**config.mk**
```make
export PLATFORM = ihp-sg13g2
export DESIGN_NAME = wb_port_arbiter
export DESIGN_NICKNAME = d
export VERILOG_FILES = /design/src/rtl/wb_port_arbiter_pkg.sv /design/src/rtl/wb_port_arbiter_rr_arb2.sv /design/src/rtl/wb_port_arbiter.sv
export SDC_FILE = /design/constraint.sdc
export NUM_CORES = 1
export LEC_CHECK = 0
export BUFFER_PORTS_ARGS = -buffer_cell sg13g2_buf_1
export CORE_ASPECT_RATIO = 0.9
export CORE_MARGIN = 24
export CORE_UTILIZATION = 40
export DETAILED_ROUTE_END_ITERATION = 16
export PLACE_DENSITY_LB_ADDON = 0.08
export SYNTH_ARGS = -nofsm -noshare
export SYNTH_HDL_FRONTEND = slang
export SYNTH_HIERARCHICAL = 1
export SYNTH_SLANG_ARGS = --single-unit
```
**constraint.sdc**
```tcl
create_clock -name clk -period 1.8 [get_ports clk]
set_input_delay 0.09 -clock clk [delete_from_list [all_inputs] [get_ports clk]]
set_output_delay 0.09 -clock clk [all_outputs]
set_load 0.01 [all_outputs]
```
**src/rtl/wb_port_arbiter_pkg.sv**
```systemverilog
// cpu_pkg: shared widths, requester IDs and output-stage state encoding for the writeback arbiter
package cpu_pkg;
  localparam int DEF_DATA_W = 16;
  localparam int DEF_REG_AW = 4;
  localparam logic REQ_ALU = 1'b0;
  localparam logic REQ_LD = 1'b1;
  localparam logic [0:0] OUT_EMPTY = 1'b0;
  localparam logic [0:0] OUT_FULL = 1'b1;
endpackage

```
**src/rtl/wb_port_arbiter_rr_arb2.sv**
```systemverilog
// rr_arb2: two-input round-robin arbiter; req in, one-hot grant out, advance records the winner as last_grant
module rr_arb2
  import cpu_pkg::*;
(
  input  logic       clk,
  input  logic       rst,
  input  logic [1:0] req,
  input  logic       advance,
  output logic [1:0] grant
);
  logic last_q;
  always_comb grant = (&req) ? ((last_q == REQ_LD) ? 2'b01 : 2'b10) : req;
  always_ff @(posedge clk or posedge rst)
    if (rst) last_q <= REQ_LD;
    else if (advance && |req) last_q <= grant[1];
endmodule

```
**src/rtl/wb_port_arbiter.sv**
```systemverilog
// wb_port_arbiter: shares the bank write port between ALU (req 0) and load (req 1) writebacks, one-entry output
// register with stall, plus a per-register pending scoreboard (pending_mask, reserve_conflict, wb_orphan pulses)
module wb_port_arbiter
  import cpu_pkg::*;
#(
  parameter int DATA_W = DEF_DATA_W,
  parameter int REG_AW = DEF_REG_AW
) (
  input  logic                 clk,
  input  logic                 rst,
  input  logic                 alu_valid,
  input  logic [REG_AW-1:0]    alu_reg,
  input  logic [DATA_W-1:0]    alu_data,
  output logic                 alu_ready,
  input  logic                 ld_valid,
  input  logic [REG_AW-1:0]    ld_reg,
  input  logic [DATA_W-1:0]    ld_data,
  output logic                 ld_ready,
  input  logic                 wr_stall,
  output logic                 wr_en,
  output logic [REG_AW-1:0]    wr_reg,
  output logic [DATA_W-1:0]    wr_data,
  input  logic                 reserve_en,
  input  logic [REG_AW-1:0]    reserve_reg,
  input  logic                 flush,
  output logic [2**REG_AW-1:0] pending_mask,
  output logic                 reserve_conflict,
  output logic                 wb_orphan
);
  localparam int NR = 2 ** REG_AW;
  logic [0:0] state_q, state_d;
  logic [REG_AW-1:0] wr_reg_q, wr_reg_d;
  logic [DATA_W-1:0] wr_data_q, wr_data_d;
  logic [NR-1:0] pend_q, pend_d, clr, set;
  logic conflict_q, conflict_d, orphan_q, orphan_d;
  logic can_accept, commit, accept;
  logic [1:0] grant;
  rr_arb2 u_arb (
    .clk(clk),
    .rst(rst),
    .req({ld_valid, alu_valid}),
    .advance(can_accept),
    .grant(grant)
  );
  always_comb begin
    can_accept = (state_q == OUT_EMPTY) || !wr_stall;
    commit = (state_q == OUT_FULL) && !wr_stall;
    alu_ready = can_accept && grant[0];
    ld_ready = can_accept && grant[1];
    accept = alu_ready || ld_ready;
    state_d = accept ? OUT_FULL : commit ? OUT_EMPTY : state_q;
    wr_reg_d = !accept ? wr_reg_q : ld_ready ? ld_reg : alu_reg;
    wr_data_d = !accept ? wr_data_q : ld_ready ? ld_data : alu_data;
    clr = commit ? (NR'(1) << wr_reg_q) : '0;
    set = reserve_en ? (NR'(1) << reserve_reg) : '0;
    // set is OR'd last so a same-cycle reserve beats both the commit clear and flush
    pend_d = (flush ? '0 : (pend_q & ~clr)) | set;
    conflict_d = reserve_en && pend_q[reserve_reg] && !flush && !(commit && wr_reg_q == reserve_reg);
    orphan_d = commit && !pend_q[wr_reg_q];
  end
  always_ff @(posedge clk or posedge rst)
    if (rst) begin
      state_q <= OUT_EMPTY;
      wr_reg_q <= '0;
      wr_data_q <= '0;
      pend_q <= '0;
      conflict_q <= 1'b0;
      orphan_q <= 1'b0;
    end else begin
      state_q <= state_d;
      wr_reg_q <= wr_reg_d;
      wr_data_q <= wr_data_d;
      pend_q <= pend_d;
      conflict_q <= conflict_d;
      orphan_q <= orphan_d;
    end
  assign wr_en = (state_q == OUT_FULL);
  assign wr_reg = wr_reg_q;
  assign wr_data = wr_data_q;
  assign pending_mask = pend_q;
  assign reserve_conflict = conflict_q;
  assign wb_orphan = orphan_q;
endmodule

```
**ihp-sg13g2_excerpts/config.mk**
```make
# Excerpt of ihp-sg13g2/config.mk
# A value set with ?= is a default, which the design's own settings replace.
export DONT_USE_CELLS += \
sg13g2_lgcp_1 \
sg13g2_sighold \
sg13g2_slgcp_1 \
sg13g2_dfrbp_2
export IO_PLACER_V ?= Metal2
export IO_PLACER_H ?= Metal3
export MIN_ROUTING_LAYER    ?= Metal2
export MAX_ROUTING_LAYER    ?= Metal5
```
**ihp-sg13g2_excerpts/tech.lef**
```lef
# Excerpt of ihp-sg13g2/lef/sg13g2_tech.lef
LAYER Metal1
  TYPE ROUTING ;
  DIRECTION HORIZONTAL ;
  PITCH 0.42 ;
  WIDTH 0.16 ;
END Metal1
LAYER Metal2
  TYPE ROUTING ;
  DIRECTION VERTICAL ;
  PITCH 0.48 ;
  WIDTH 0.20 ;
END Metal2
LAYER Metal3
  TYPE ROUTING ;
  DIRECTION HORIZONTAL ;
  PITCH 0.42 ;
  WIDTH 0.20 ;
END Metal3
LAYER Metal4
  TYPE ROUTING ;
  DIRECTION VERTICAL ;
  PITCH 0.48 ;
  WIDTH 0.20 ;
END Metal4
LAYER Metal5
  TYPE ROUTING ;
  DIRECTION HORIZONTAL ;
  PITCH 0.42 ;
  WIDTH 0.20 ;
END Metal5
# Excerpt of ihp-sg13g2/lef/sg13g2_stdcell.lef
SITE CoreSite
  CLASS CORE ;
  SIZE 0.48 BY 3.78 ;
END CoreSite
```
**ihp-sg13g2_excerpts/setRC.tcl**
```tcl
# Excerpt of ihp-sg13g2/setRC.tcl
# Resistance in kohm and capacitance in pF, per um of wire. Final timing uses extracted values instead.
set_layer_rc -layer Metal2 -resistance 2.53519E-03 -capacitance 1.69121E-04
set_layer_rc -layer Metal3 -resistance 1.54329E-03 -capacitance 1.82832E-04
set_layer_rc -layer Metal4 -resistance 6.31424E-04 -capacitance 1.66454E-04
set_layer_rc -layer Metal5 -resistance 6.84051E-04 -capacitance 8.57431E-05
set_wire_rc -signal -resistance 2.07259E-03 -capacitance 1.73072E-04
set_wire_rc -clock -resistance 2.48603E-03 -capacitance 1.44812E-04
```
**ihp-sg13g2_excerpts/cells.lib**
```liberty
/* Excerpt of the cell library that the flow read, with its values unchanged. Cells: for some kinds
   of gate, the type with the most instances after synthesis (run 1). It also covers part of the
   worst setup path after layout (run 1). Delay tables are given for some arcs of that path, cut to
   the rows and columns near its slews and loads. The other tables are samples, cut to their first
   index points. Everything else is left out. */
/* ihp-sg13g2/lib/sg13g2_stdcell_typ_1p20V_25C.lib */
library (sg13g2_stdcell_typ_1p20V_25C) {
  delay_model : table_lookup;
  capacitive_load_unit (1,pf);
  leakage_power_unit : "1pW";
  time_unit : "1ns";
  voltage_unit : "1V";
  nom_temperature : 25;
  nom_voltage : 1.2;
  operating_conditions (sg13g2_stdcell_typ_1p20V_25C) {
    process : 1;
    temperature : 25;
    voltage : 1.2;
  }
  lu_table_template (TIMING_DELAY_7x7ds1) {
    variable_1 : input_net_transition;
    variable_2 : total_output_net_capacitance;
  }
  power_lut_template (passive_POWER_7x1ds1) {
    variable_1 : input_transition_time;
  }
  cell (sg13g2_and2_1) {
    area : 9.072;
    pin (X) {
      direction : "output";
      function : "(A*B)";
      max_capacitance : 0.3;
      timing () {
        related_pin : "B";
        timing_sense : positive_unate;
        timing_type : combinational;
        cell_rise (TIMING_DELAY_7x7ds1) {
          index_1 ("0.0186, 0.0966");
          index_2 ("0.001, 0.0234");
          values ( \
            "0.0708644, 0.139707", \
            "0.101782, 0.171414" \
          );
        }
      }
    }
    pin (A) {
      direction : "input";
      capacitance : 0.00254256;
    }
    pin (B) {
      direction : "input";
      capacitance : 0.00253612;
    }
  }
  cell (sg13g2_buf_1) {
    area : 7.2576;
    pin (X) {
      direction : "output";
      function : "A";
      max_capacitance : 0.3;
      timing () {
        related_pin : "A";
        timing_sense : positive_unate;
        timing_type : combinational;
        cell_rise (TIMING_DELAY_7x7ds1) {
          index_1 ("0.0186, 0.0966");
          index_2 ("0.001, 0.0234");
          values ( \
            "0.0497009, 0.115315", \
            "0.0829743, 0.149228" \
          );
        }
        cell_fall (TIMING_DELAY_7x7ds1) {
          index_1 ("0.174, 0.3294");
          index_2 ("0.039, 0.0648, 0.108");
          values ( \
            "0.198522, 0.256115, 0.352066", \
            "0.229552, 0.287209, 0.383192" \
          );
        }
      }
    }
    pin (A) {
      direction : "input";
      capacitance : 0.00226339;
    }
  }
  cell (sg13g2_dfrbpq_1) {
    area : 48.9888;
    cell_leakage_power : 510.516;
    pin (Q) {
      direction : "output";
      function : "IQ";
      max_capacitance : 0.3;
      timing () {
        related_pin : "CLK";
        timing_sense : non_unate;
        timing_type : rising_edge;
        cell_rise (TIMING_DELAY_7x7ds1) {
          index_1 ("0.0186, 0.0966");
          index_2 ("0.001, 0.0234");
          values ( \
            "0.156312, 0.221556", \
            "0.193883, 0.259702" \
          );
        }
      }
    }
    pin (CLK) {
      direction : "input";
      capacitance : 0.00276968;
      internal_power () {
        rise_power (passive_POWER_7x1ds1) {
          index_1 ("0.0186, 0.0966, 0.174");
          values ( \
            "0.0110468, 0.0106605, 0.0106869" \
          );
        }
      }
    }
    pin (D) {
      direction : "input";
      capacitance : 0.00141962;
    }
    pin (RESET_B) {
      direction : "input";
      capacitance : 0.00508666;
    }
    ff (IQ,IQN) {
      clear : "RESET_B'";
      clocked_on : "CLK";
      next_state : "D";
    }
  }
  cell (sg13g2_inv_1) {
    area : 5.4432;
    pin (Y) {
      direction : "output";
      function : "!(A)";
      max_capacitance : 0.3;
      timing () {
        related_pin : "A";
        timing_sense : negative_unate;
        timing_type : combinational;
        cell_rise (TIMING_DELAY_7x7ds1) {
          index_1 ("0.0966, 0.174, 0.3294");
          index_2 ("0.001, 0.0234");
          values ( \
            "0.0398334, 0.127379", \
            "0.0494593, 0.16103", \
            "0.06145, 0.213087" \
          );
        }
      }
    }
    pin (A) {
      direction : "input";
      capacitance : 0.00286745;
    }
  }
  cell (sg13g2_mux2_1) {
    area : 18.144;
    cell_leakage_power : 246.339;
    pin (X) {
      direction : "output";
      function : "(!S*A0)+(S*A1)";
      max_capacitance : 0.3;
    }
    pin (A0) {
      direction : "input";
      capacitance : 0.00278055;
    }
    pin (A1) {
      direction : "input";
      capacitance : 0.00288461;
    }
    pin (S) {
      direction : "input";
      capacitance : 0.00505031;
    }
  }
  cell (sg13g2_nand2_1) {
    area : 7.2576;
    pin (Y) {
      direction : "output";
      function : "!(A*B)";
      max_capacitance : 0.3;
      timing () {
        related_pin : "A";
        timing_sense : negative_unate;
        timing_type : combinational;
        cell_fall (TIMING_DELAY_7x7ds1) {
          index_1 ("0.0186, 0.0966");
          index_2 ("0.001, 0.0234, 0.039");
          values ( \
            "0.0301493, 0.124142, 0.187883", \
            "0.0529312, 0.165599, 0.230177" \
          );
        }
      }
    }
    pin (A) {
      direction : "input";
      capacitance : 0.00288593;
    }
    pin (B) {
      direction : "input";
      capacitance : 0.00297812;
    }
  }
  cell (sg13g2_nand2b_1) {
    area : 9.072;
    cell_leakage_power : 128.618;
    pin (Y) {
      direction : "output";
      function : "!(!A_N*B)";
      max_capacitance : 0.3;
      timing () {
        related_pin : "A_N";
        timing_sense : positive_unate;
        timing_type : combinational;
        cell_rise (TIMING_DELAY_7x7ds1) {
          index_1 ("0.0186, 0.0966");
          index_2 ("0.001, 0.0234");
          values ( \
            "0.0520899, 0.117563", \
            "0.0854411, 0.151485" \
          );
        }
      }
    }
    pin (A_N) {
      direction : "input";
      capacitance : 0.00224218;
    }
    pin (B) {
      direction : "input";
      capacitance : 0.00302537;
    }
  }
  cell (sg13g2_nor2b_1) {
    area : 9.072;
    cell_leakage_power : 130.258;
    pin (Y) {
      direction : "output";
      function : "!(A+!B_N)";
      max_capacitance : 0.3;
    }
    pin (A) {
      direction : "input";
      capacitance : 0.00292348;
    }
    pin (B_N) {
      direction : "input";
      capacitance : 0.00226593;
    }
  }
}
```
* After elaboration in Yosys (flattened, before gate mapping) *
Cells that the tools add are included.

storage, ports and cells
  bits in registers = 40
  latch bits = 0
  RAM bits = 0
  memory bits (read-only) = 0
  bits of input ports = 51
  memories = 0
  logic and storage cells = 47

operators by class
  equality and inequality tests = 1
  bitwise operators = 4
  divide/modulo/power cells = 0
  add/subtract/negate cells = 0
  muxes and demuxes = 13
  shift operators = 2
  order comparisons = 2
  reduce and logical (&&, ||, !) cells = 18
  multipliers = 0

operators by type and width
  kind                                                                          number
  16-bit two-way mux                                                            4
  1-bit by 4-bit left shift with 16-bit output, first input constant            2
  16-bit bitwise AND                                                            1
  16-bit inverter                                                               1
  16-bit OR                                                                     1
  4-bit by 5-bit less-than comparator with 1-bit output, second input constant  2
  1-bit logical AND                                                             9
  1-bit binary-select mux with 4-bit select                                     2
  4-bit equality test                                                           1
  1-bit zero test                                                               4
  1-bit two-way mux                                                             4
  2-bit two-way mux                                                             2
  4-bit two-way mux                                                             1
  1-bit logical OR                                                              2
  2-bit AND reduction                                                           1
  2-bit nonzero test                                                            1
  2-bit OR reduction                                                            1
  1-bit inverter                                                                1

* Logic depth before layout (Yosys ltp) *
Gate-level depths: netlist (run 1).

  depth after elaboration = 7
  gate-level depth with buffers = 6

* Modules after synthesis *
The synthesis (run 1) kept the hierarchy.

by module, submodules not included
  module           instances  area an instance (sq um)  cells each
  wb_port_arbiter  1          4,104.1                   195
  rr_arb2          1          114.3                     9

* Least setup slack after synthesis (run 1) *
OpenSTA, ideal clock, no wires.

  kind = register -> register
  start = register wr_reg_q[1] (netlist: wr_reg[1])
  end = register orphan_q (netlist: wb_orphan)
  arrival = 0.809 ns
  cell stages (with the launch flop) = 6
  setup slack = 0.862 ns
  path through = dfrbpq_1 -> buf_16 -> mux4_1 -> mux2_1 -> or3_1 -> o21ai_1

between the ends
  cells in the longest elaborated chain, start to end = 4

RTL lines
  item                                       RTL line               source
  start, declared                            wb_port_arbiter.sv:32  logic [REG_AW-1:0] wr_reg_q, wr_reg_d;
  start signal, assigned                     wb_port_arbiter.sv:71  wr_reg_q <= wr_reg_d;
  1-bit binary-select mux with 4-bit select  wb_port_arbiter.sv:59  orphan_d = commit && !pend_q[wr_reg_q];
  1-bit two-way mux (not written as such)    wb_port_arbiter.sv:59
  1-bit zero test                            wb_port_arbiter.sv:59
  1-bit logical AND                          wb_port_arbiter.sv:59
  via orphan_d                               wb_port_arbiter.sv:35  logic conflict_q, conflict_d, orphan_q, orphan_d;
  end signal, assigned                       wb_port_arbiter.sv:75  orphan_q <= orphan_d;
  end, declared                              wb_port_arbiter.sv:35

The timed path passes the listed nets, and every way through them passes these cells. The select of a mux whose other input is x is not followed.
A chain may end at the register's enable or synchronous reset.

* Final worst setup path (run 1) *
  start = register u_arb.last_q
  end = output port ld_ready

between the ends
  cells in the longest elaborated chain, start to end = 3

RTL lines
  item                             RTL line                       source
  start, declared                  wb_port_arbiter_rr_arb2.sv:11  logic last_q;
  start signal, assigned           wb_port_arbiter_rr_arb2.sv:15  else if (advance && |req) last_q <= grant[1];
  2-bit two-way mux (2 in series)  wb_port_arbiter_rr_arb2.sv:12  always_comb grant = (&req) ? ((last_q == REQ_LD) ? 2'b01 : 2'b10) : req;
  via grant[1]                     wb_port_arbiter.sv:37          logic [1:0] grant;
  1-bit logical AND                wb_port_arbiter.sv:49          ld_ready = can_accept && grant[1];
  end, declared                    wb_port_arbiter.sv:18          output logic ld_ready,

The timed path passes the listed nets, and every way through them passes these cells.

* Cells and area after synthesis (run 1), for the excerpt's cell types *
cells by type
  cell type         number  area (sq um)
  mux2_1            42      762.0
  dfrbpq_1          40      1,959.6
  nand2b_1          20      181.4
  nor2b_1           13      117.9
  inv_1             8       43.5
  nand2_1           5       36.3
  and2_1            2       18.1
  buf_1             1       7.3
  other types (21)  73      1,092.2
  total             204     4,218.4

* Slew, load and delay along the final worst setup path (run 1) *
With extracted wires. A load is pins plus wire; the timer also models wire resistance, so a delay can differ from the table's value at that load.

launch
  kind = register -> output
  clock arrival at the launching flip-flop = 0.2224 ns

arc by arc
  cell type  arc       transitions   wire delay to the input (ns)  input slew (ns)  fanout  output load (pF)  cell delay (ns)
  dfrbpq_1   CLK to Q  rise to rise  0.0000                        0.0388           4       0.0138            0.2034
  nand2b_1   A_N to Y  rise to rise  0.0001                        0.0647           1       0.0033            0.0785
  and2_1     B to X    rise to rise  0.0000                        0.0322           2       0.0075            0.0963
  nand2_1    A to Y    rise to fall  0.0000                        0.0433           7       0.0363            0.1902
  buf_1      A to X    fall to fall  0.0002                        0.2113           8       0.0516            0.2335
  inv_1      A to Y    fall to rise  0.0009                        0.1651           1       0.0025            0.0558
  buf_1      A to X    rise to rise  0.0000                        0.0446           1       0.0138            0.0983

end of the path
  arrival = 1.1798 ns
  data required time = 1.7100 ns
  setup slack = 0.5302 ns

==> results of run 1 <==
power groups by stage:
| stage | clock network [W] | logic, W | registers (W) |
|---|---|---|---|
| 2_1_floorplan | 0 | 0.000436 | 0.00149 |
| 3_3_place_gp | 0 | 0.000602 | 0.00148 |
| 3_5_place_dp | 0 | 0.000605 | 0.00148 |
| 4_1_cts | 0.000388 | 0.000607 | 0.00147 |
| 5_1_grt | 0.000430 | 0.000651 | 0.00148 |
| 6_report | 0.000373 | 0.000597 | 0.00147 |
final timing paths:
kind / startpoint / end / slack, ns / cells after the start
worst max-delay path: u_arb/last_q / ld_ready / 0.53 / 6
worst min-delay path: ld_data[0] / wr_data[0] / 0.05 / 2
worst max register to register: wr_en / wr_data[12] / 0.67 / 5
worst min register to register: u_arb/last_q / u_arb/last_q / 0.31 / 2
max in group asynchronous: rst / pending_mask[14] / 1.15 / 4
min in group asynchronous: rst / u_arb/last_q / 0.07 / 2
layer usage:
layer   part of all wire [%]  vias up  global-route usage [%]
Metal4                  0.41        0                       0
Metal1                     -      976                       -
Metal2                    52      811                   14.19
Metal3                    47       11                   9.955
Metal5                     0        -                       0
layout by cell type (no fill, tap or decap), types with 2 or more instances in the layout:
master,netlist,final
nand2b_1,20,20
nor3_2,2,2
buf_4,2,9
nor2_1,6,6
inv_1,8,8
mux2_1,42,42
and2_1,2,2
buf_1,1,108
nand2_2,2,2
o21ai_1,10,10
nor2b_1,13,13
a21oi_1,12,12
a21o_1,9,9
dfrbpq_1,40,40
nand3_1,2,2
mux4_1,8,8
nand2_1,5,5
nor3_1,2,2
xor2_1,4,4
logic make-up (layout without fill, tap and decap cells):
| family | count (synthesis) | count (layout) |
|---|---|---|
| DFF | 40 | 40 |
| xor gates and xnor gates | 4 | 4 |
| buffers and inverters | 18 | 126 |
| AOI/OAI and AO/OA | 33 | 33 |
| and+or+nand+nor | 59 | 59 |
| muxes | 50 | 50 |
worst max-delay path, cell delays in order (launching register included):
cell and delay, ns:
dfrbpq_1 0.20, nand2b_1 0.08, and2_1 0.10, nand2_1 0.19
buf_1 0.23, inv_1 0.06, buf_1 0.10
per-stage QoR:
step,instance area (um2),cells
3_5_place_dp,4810,303
5_1_grt,4941,312
4_1_cts,4941,312
3_3_place_gp,4810,303
6_report,4941,312
2_1_floorplan,4218,204
final cells by class:
class	instances	area share [%]
inverters	8	0.8814
clock buffers	9	2.644
flip-flops and latches	40	39.66
repair buffers	109	16.05
multi-input cells	146	40.76
==> reports/results.tsv, run 1 <==
metric	value	unit
WP data arrival	1.18	ns
Routed WL	9.619	mm
die width	156.3	um
CTS tree	done	
status	finished, final reports clean	
clock latency on the worst-skew pair	0.23	ns
Power Internal	0.001910	W
Seq pwr share	60.2	%
Final Core Density	48.41	%
combinational family with the most area after synthesis	multiplexers	
Syn-to-layout area delta	17.12	%
final setup TNS	0	ns
Top FF cell, synth	dfrbpq_1	
mux contribution to synthesized area	25.29	%
max-fanout violation count	0	
maximum clock rate	787.5	MHz
via density per instance	5.763	
area share of and/or/nand/nor cells after synthesis	13.03	%
#FFs+latches synth	40	
Starting DRT DRC Count	99	
Switch Pwr	0.0005247	W
Synth area leaders	dfrbpq_1 (46%), mux2_1 (18%), mux4_1 (7.2%)	
share of cells above drive strength 1	5.128	%
P per Cell Area	492.9	nW/um2
Placer Congestion	0.5740	
clock root buffer	buf_4	
fin crit period	1.270	ns
Fillers	606	
Static Leakage	350.8	nW
first-pass GRT wire length	14.57	mm
row count	25	
Hold Buf Count CTS	0	
Tot GR Track Use	5.940	%
Place WS	0.6732	ns
XOR/XNOR Fraction of Synth Area	1.376	%
Mean Syn Cell Area	20.68	um2
diodes inserted	0	
I/O Buffers	91	
Compound-Gate Fraction of Synth Area	8.042	%
Logic pwr share	24.5	%
HP Class	in -> reg	
relative slew slack	89.66	%
top-level port count	92	
Metal3 Wirelength	4.555	mm
maximum VDD drop	4.801	mV
CTS Buf Count	9	
nets	365	
count of final hold-check violations	0	
post_cts resized	0	
core area	10210	um2
WL/cell	30.83	um
area leader, netlist	dfrbpq_1	
Hold WS	0.04831	ns
Setup WS post-layout	0.5302	ns
worst-margin pin slew	0.2592	ns
fin crit share	70.55	%
Starting Density	41.33	%
clock power share	15.3	%
initial antenna violation count	0	
DRC viols	0	
Reg clk slew, reported paths	0.04	ns
synthesized netlist cell count	204	
Post-Syn Nets	255	
Die Y	145.4	um
crit end category	primary output	
total number of vias	1798	
Pwr Total	0.002435	W
total gr overflow	0	
max-cap violations	0	
Metal2 Wirelength	5.025	mm
switching fraction of total power	21.54	%
sequential standard cell area	1960	um2
clock skew	0.003859	ns
TAP cells	0	
# setup viols final	0	
post-synthesis cell type count	29	
most common library cells after synthesis	mux2_1 (42), dfrbpq_1 (40), nand2b_1 (20)	
vias in the first global route	2055	
Req. time, crit path	1.71	ns
critical path startpoint category	flip-flop	
Setup CP Type	reg -> out	
Syn Std Cell Area	4218	um2
Setup Fix Bufs, Post-CTS	0	
hpwl dp	7.958	mm
DRT antenna net count	0	
Synth top area share	46.45	%
First-pass DRT Iterations	4	
Yosys warnings	4	
Metal4 wire len	39	um
DIE AREA	22720	um2
most frequent cell after synthesis	mux2_1	
largest net degree at the start of global routing	9	
RSZ-0062 raised after global routing	false	
H-tree Lvls	3	
sequential area share after synthesis	46.45	%
area occupied by multi-input gates	2014	um2
fin. max-slew vios	0	
Bufs on Longest Clock Path	2	
worst-path maximum fanout	8	
clock sinks	40	
No activity file was read; power rests on OpenSTA's default activity.
==> inputs of run 2 (changes only) <==
ABC_AREA = 1   (was unset)
clock period = 1.3 ns   (was 1.8 ns; I/O delays follow)
==> run 2 against run 1 <==
Combinational power increased by 45%. Synthesized cell count increased by 46%. Critical path type is now reg -> reg. Worst setup slack got worse by 0.31 ns.
==> reports/results.tsv, run 2 <==
metric	value	unit	change
Buf+Inv Stages, Crit Path	2		was 3
total number of vias	2408		was 1798
#FFs+latches synth	40		unchanged
total gr overflow	0		unchanged
most frequent cell after synthesis	nand2_1		was mux2_1
sequential area share after synthesis	47.12	%	was 46.45%
area leader, netlist	dfrbpq_1		unchanged
row count	24		was 25
maximum VDD drop	5.565	mV	was 4.801 mV
Min-Delay Startpoint	alu_valid		was ld_data[0]
H-tree Lvls	3		unchanged
Worst Hold Depth	3		was 2
initial antenna violation count	0		unchanged
Starting DRT DRC Count	184		was 99
Tot GR Track Use	7.039	%	was 5.940%
hpwl dp	9.097	mm	was 7.958 mm
Reg clk slew, reported paths	0.04	ns	about the same
worst-path maximum fanout	8		unchanged
Setup Fix Bufs, Post-CTS	0		unchanged
clock latency on the worst-skew pair	0.23	ns	about the same
via density per instance	5.859		was 5.763
post_cts resized	0		unchanged
WL/cell	27.77	um	was 30.83 um
First-pass DRT Iterations	4		unchanged
maximum clock rate	927.0	MHz	
crit end category	flip-flop		was primary output
first-pass GRT wire length	17.69	mm	was 14.57 mm
WP data arrival	1.17	ns	was 1.18 ns
Min-Delay Endpoint	u_arb/last_q		was wr_data[0]
worst-margin pin slew	0.2778	ns	was 0.2592 ns
fin. max-slew vios	0		unchanged
# setup viols final	0		unchanged
placed insts	402		was 303
Yosys warnings	4		unchanged
count of final hold-check violations	0		unchanged
top-level port count	92		unchanged
Syn-to-layout area delta	21.07	%	was 17.12%
max-fanout violation count	0		unchanged
post-synthesis cell type count	20		was 29
Static Leakage	306.1	nW	was 350.8 nW
status	finished, final reports clean		unchanged
die width	155.5	um	was 156.3 um
clock skew	0.004946	ns	was 0.003859 ns
critical path's slowest cell	dfrbpq_1		was buf_1
Non-Filler Instances	411		was 312
nets	464		was 365
clock sinks	40		unchanged
Starting Density	42.83	%	was 41.33%
Power Internal	0.002544	W	was 0.001910 W
P per Cell Area	699.0	nW/um2	was 492.9 nW/um2
CTS tree	done		unchanged
vias in the first global route	2563		was 2055
Req. time, crit path	1.39	ns	was 1.71 ns
fin crit share	82.98	%	
final setup TNS	0	ns	unchanged
clock root buffer	buf_4		unchanged
CTS Buf Count	9		unchanged
HP Class	in -> reg		unchanged
largest net degree at the start of global routing	9		unchanged
switching fraction of total power	27.73	%	was 21.54%
DRC viols	0		unchanged
core area	9711	um2	was 10210 um2
max-cap violations	0		unchanged
reg2reg end	wr_reg[0]		was wr_data[12]
R2R Setup Slk	0.22	ns	was 0.67 ns
Synth top area share	47.12	%	was 46.45%
Logic pwr share	24.5	%	about the same
Post-Syn Nets	348		was 255
Seq pwr share	60.4	%	was 60.2%
Routed WL	11.41	mm	was 9.619 mm
TAP cells	0		unchanged
commonest non-fill, non-tap cell in the layout	buf_1		unchanged
Top FF cell, synth	dfrbpq_1		unchanged
relative slew slack	88.92	%	was 89.66%
Mean Syn Cell Area	14.00	um2	was 20.68 um2
DRT antenna net count	0		unchanged
crit-path cells	nand2_2 > inv_2 > nor2_2 > nor2_2 > buf_1 > nand2_1 > o21ai_1		was nand2b_1 > and2_1 > nand2_1 > buf_1 > inv_1 > buf_1
RSZ-0062 raised after global routing	false		unchanged
Crit path max-delay family	simple AND/OR/NAND/NOR gates		was buffers and inverters
fin crit period	1.079	ns	
DIE AREA	22500	um2	was 22720 um2
worst-case reg-to-reg path depth	7		was 5
synthesized netlist cell count	297		was 204
clock power share	15.0	%	was 15.3%
Bufs on Longest Clock Path	2		unchanged
critical path startpoint category	flip-flop		unchanged
Switch Pwr	0.0009759	W	was 0.0005247 W
Max stage delay on crit path	0.21	ns	was 0.23 ns
most common library cells after synthesis	nand2_1 (63), dfrbpq_1 (40), nand3_1 (39)		was mux2_1 (42), dfrbpq_1 (40), nand2b_1 (20)
Placer Congestion	0.5491		was 0.5740
Setup CP Type	reg -> reg		was reg -> out
Syn Std Cell Area	4159	um2	was 4218 um2
I/O Buffers	91		unchanged
Crit path top cell by count	nor2_2		was buf_1
diodes inserted	0		unchanged
Synth area leaders	dfrbpq_1 (47%), nand2_1 (11%), nand3_1 (8.5%)		was dfrbpq_1 (46%), mux2_1 (18%), mux4_1 (7.2%)
share of cells above drive strength 1	7.543	%	was 5.128%
commonest cells after routing, fill and taps aside	buf_1 (117), nand2_1 (63), dfrbpq_1 (40)		was buf_1 (108), mux2_1 (42), dfrbpq_1 (40)
R2R Path Start	wr_en		unchanged
Die Y	144.7	um	was 145.4 um
Hold Buf Count CTS	0		unchanged
## run 2: power by group through the flow
stage	clock (W)	sequential [W]	combinational (W)
2_1_floorplan	0	0.00217	0.000465
3_3_place_gp	0	0.00215	0.000860
3_5_place_dp	0	0.00215	0.000866
4_1_cts	0.000549	0.00213	0.000871
5_1_grt	0.000609	0.00216	0.000985
6_report	0.000529	0.00213	0.000863
## run 2: cell type report
class,instances,area [um2]
inverter,19,114.3
clock buffer,9,130.6
timing repair buffer,118,858.2
sequential,40,1960
fill,604,4676
multi-input combinational,225,1972
## run 2: how the worst max path moves through the flow
stage,endpoint,startpoint,depth (start not counted)
floorplan,pending_mask[0],rst,1
finish,wr_reg[0],wr_en,7
global placement,wr_reg[0],u_arb/last_q,7
CTS,wr_data[7],u_arb/last_q,7
global route,wr_data[7],u_arb/last_q,7
detailed placement,wr_data[7],u_arb/last_q,7
## run 2: through the flow
step / total power [W] / instance area (um2) / setup WS, ns / hold slack (ns) / utilization, %
5_1_grt: 0.003749 / 5035 / 0.06861 / 0.009896 / 51.85
3_5_place_dp: 0.003015 / 4904 / 0.2398 / 0.2688 / 50.50
4_1_cts: 0.003551 / 5035 / 0.2156 / 0.02184 / 51.85
3_3_place_gp: 0.003012 / 4904 / 0.2683 / 0.2622 / 50.50
2_1_floorplan: 0.002636 / 4159 / 0.3485 / 0.1658 / -
6_report: 0.003520 / 5035 / 0.2213 / 0.03372 / 51.85
## run 2: layer usage
metal   global-route usage [%]  up-vias  wire, um
Metal1                       -     1272         -
Metal2                   16.48     1091      5754
Metal4                       0        0       144
Metal5                       0        -         0
Metal3                   12.08       45      5516
## run 2: cells by family after synthesis
group                  synth area share [%]
AO/OA/AOI/OAI                         16.14
XOR/XNOR                             0.3491
buffers and inverters                 5.454
flip-flops                            47.12
AND/OR/NAND/NOR                       30.94
## run 2: tightest hold or removal path, stage by stage
cell	delay [ns]
buf_1	0.07
nand3_1	0.05
nand2_1	0.04
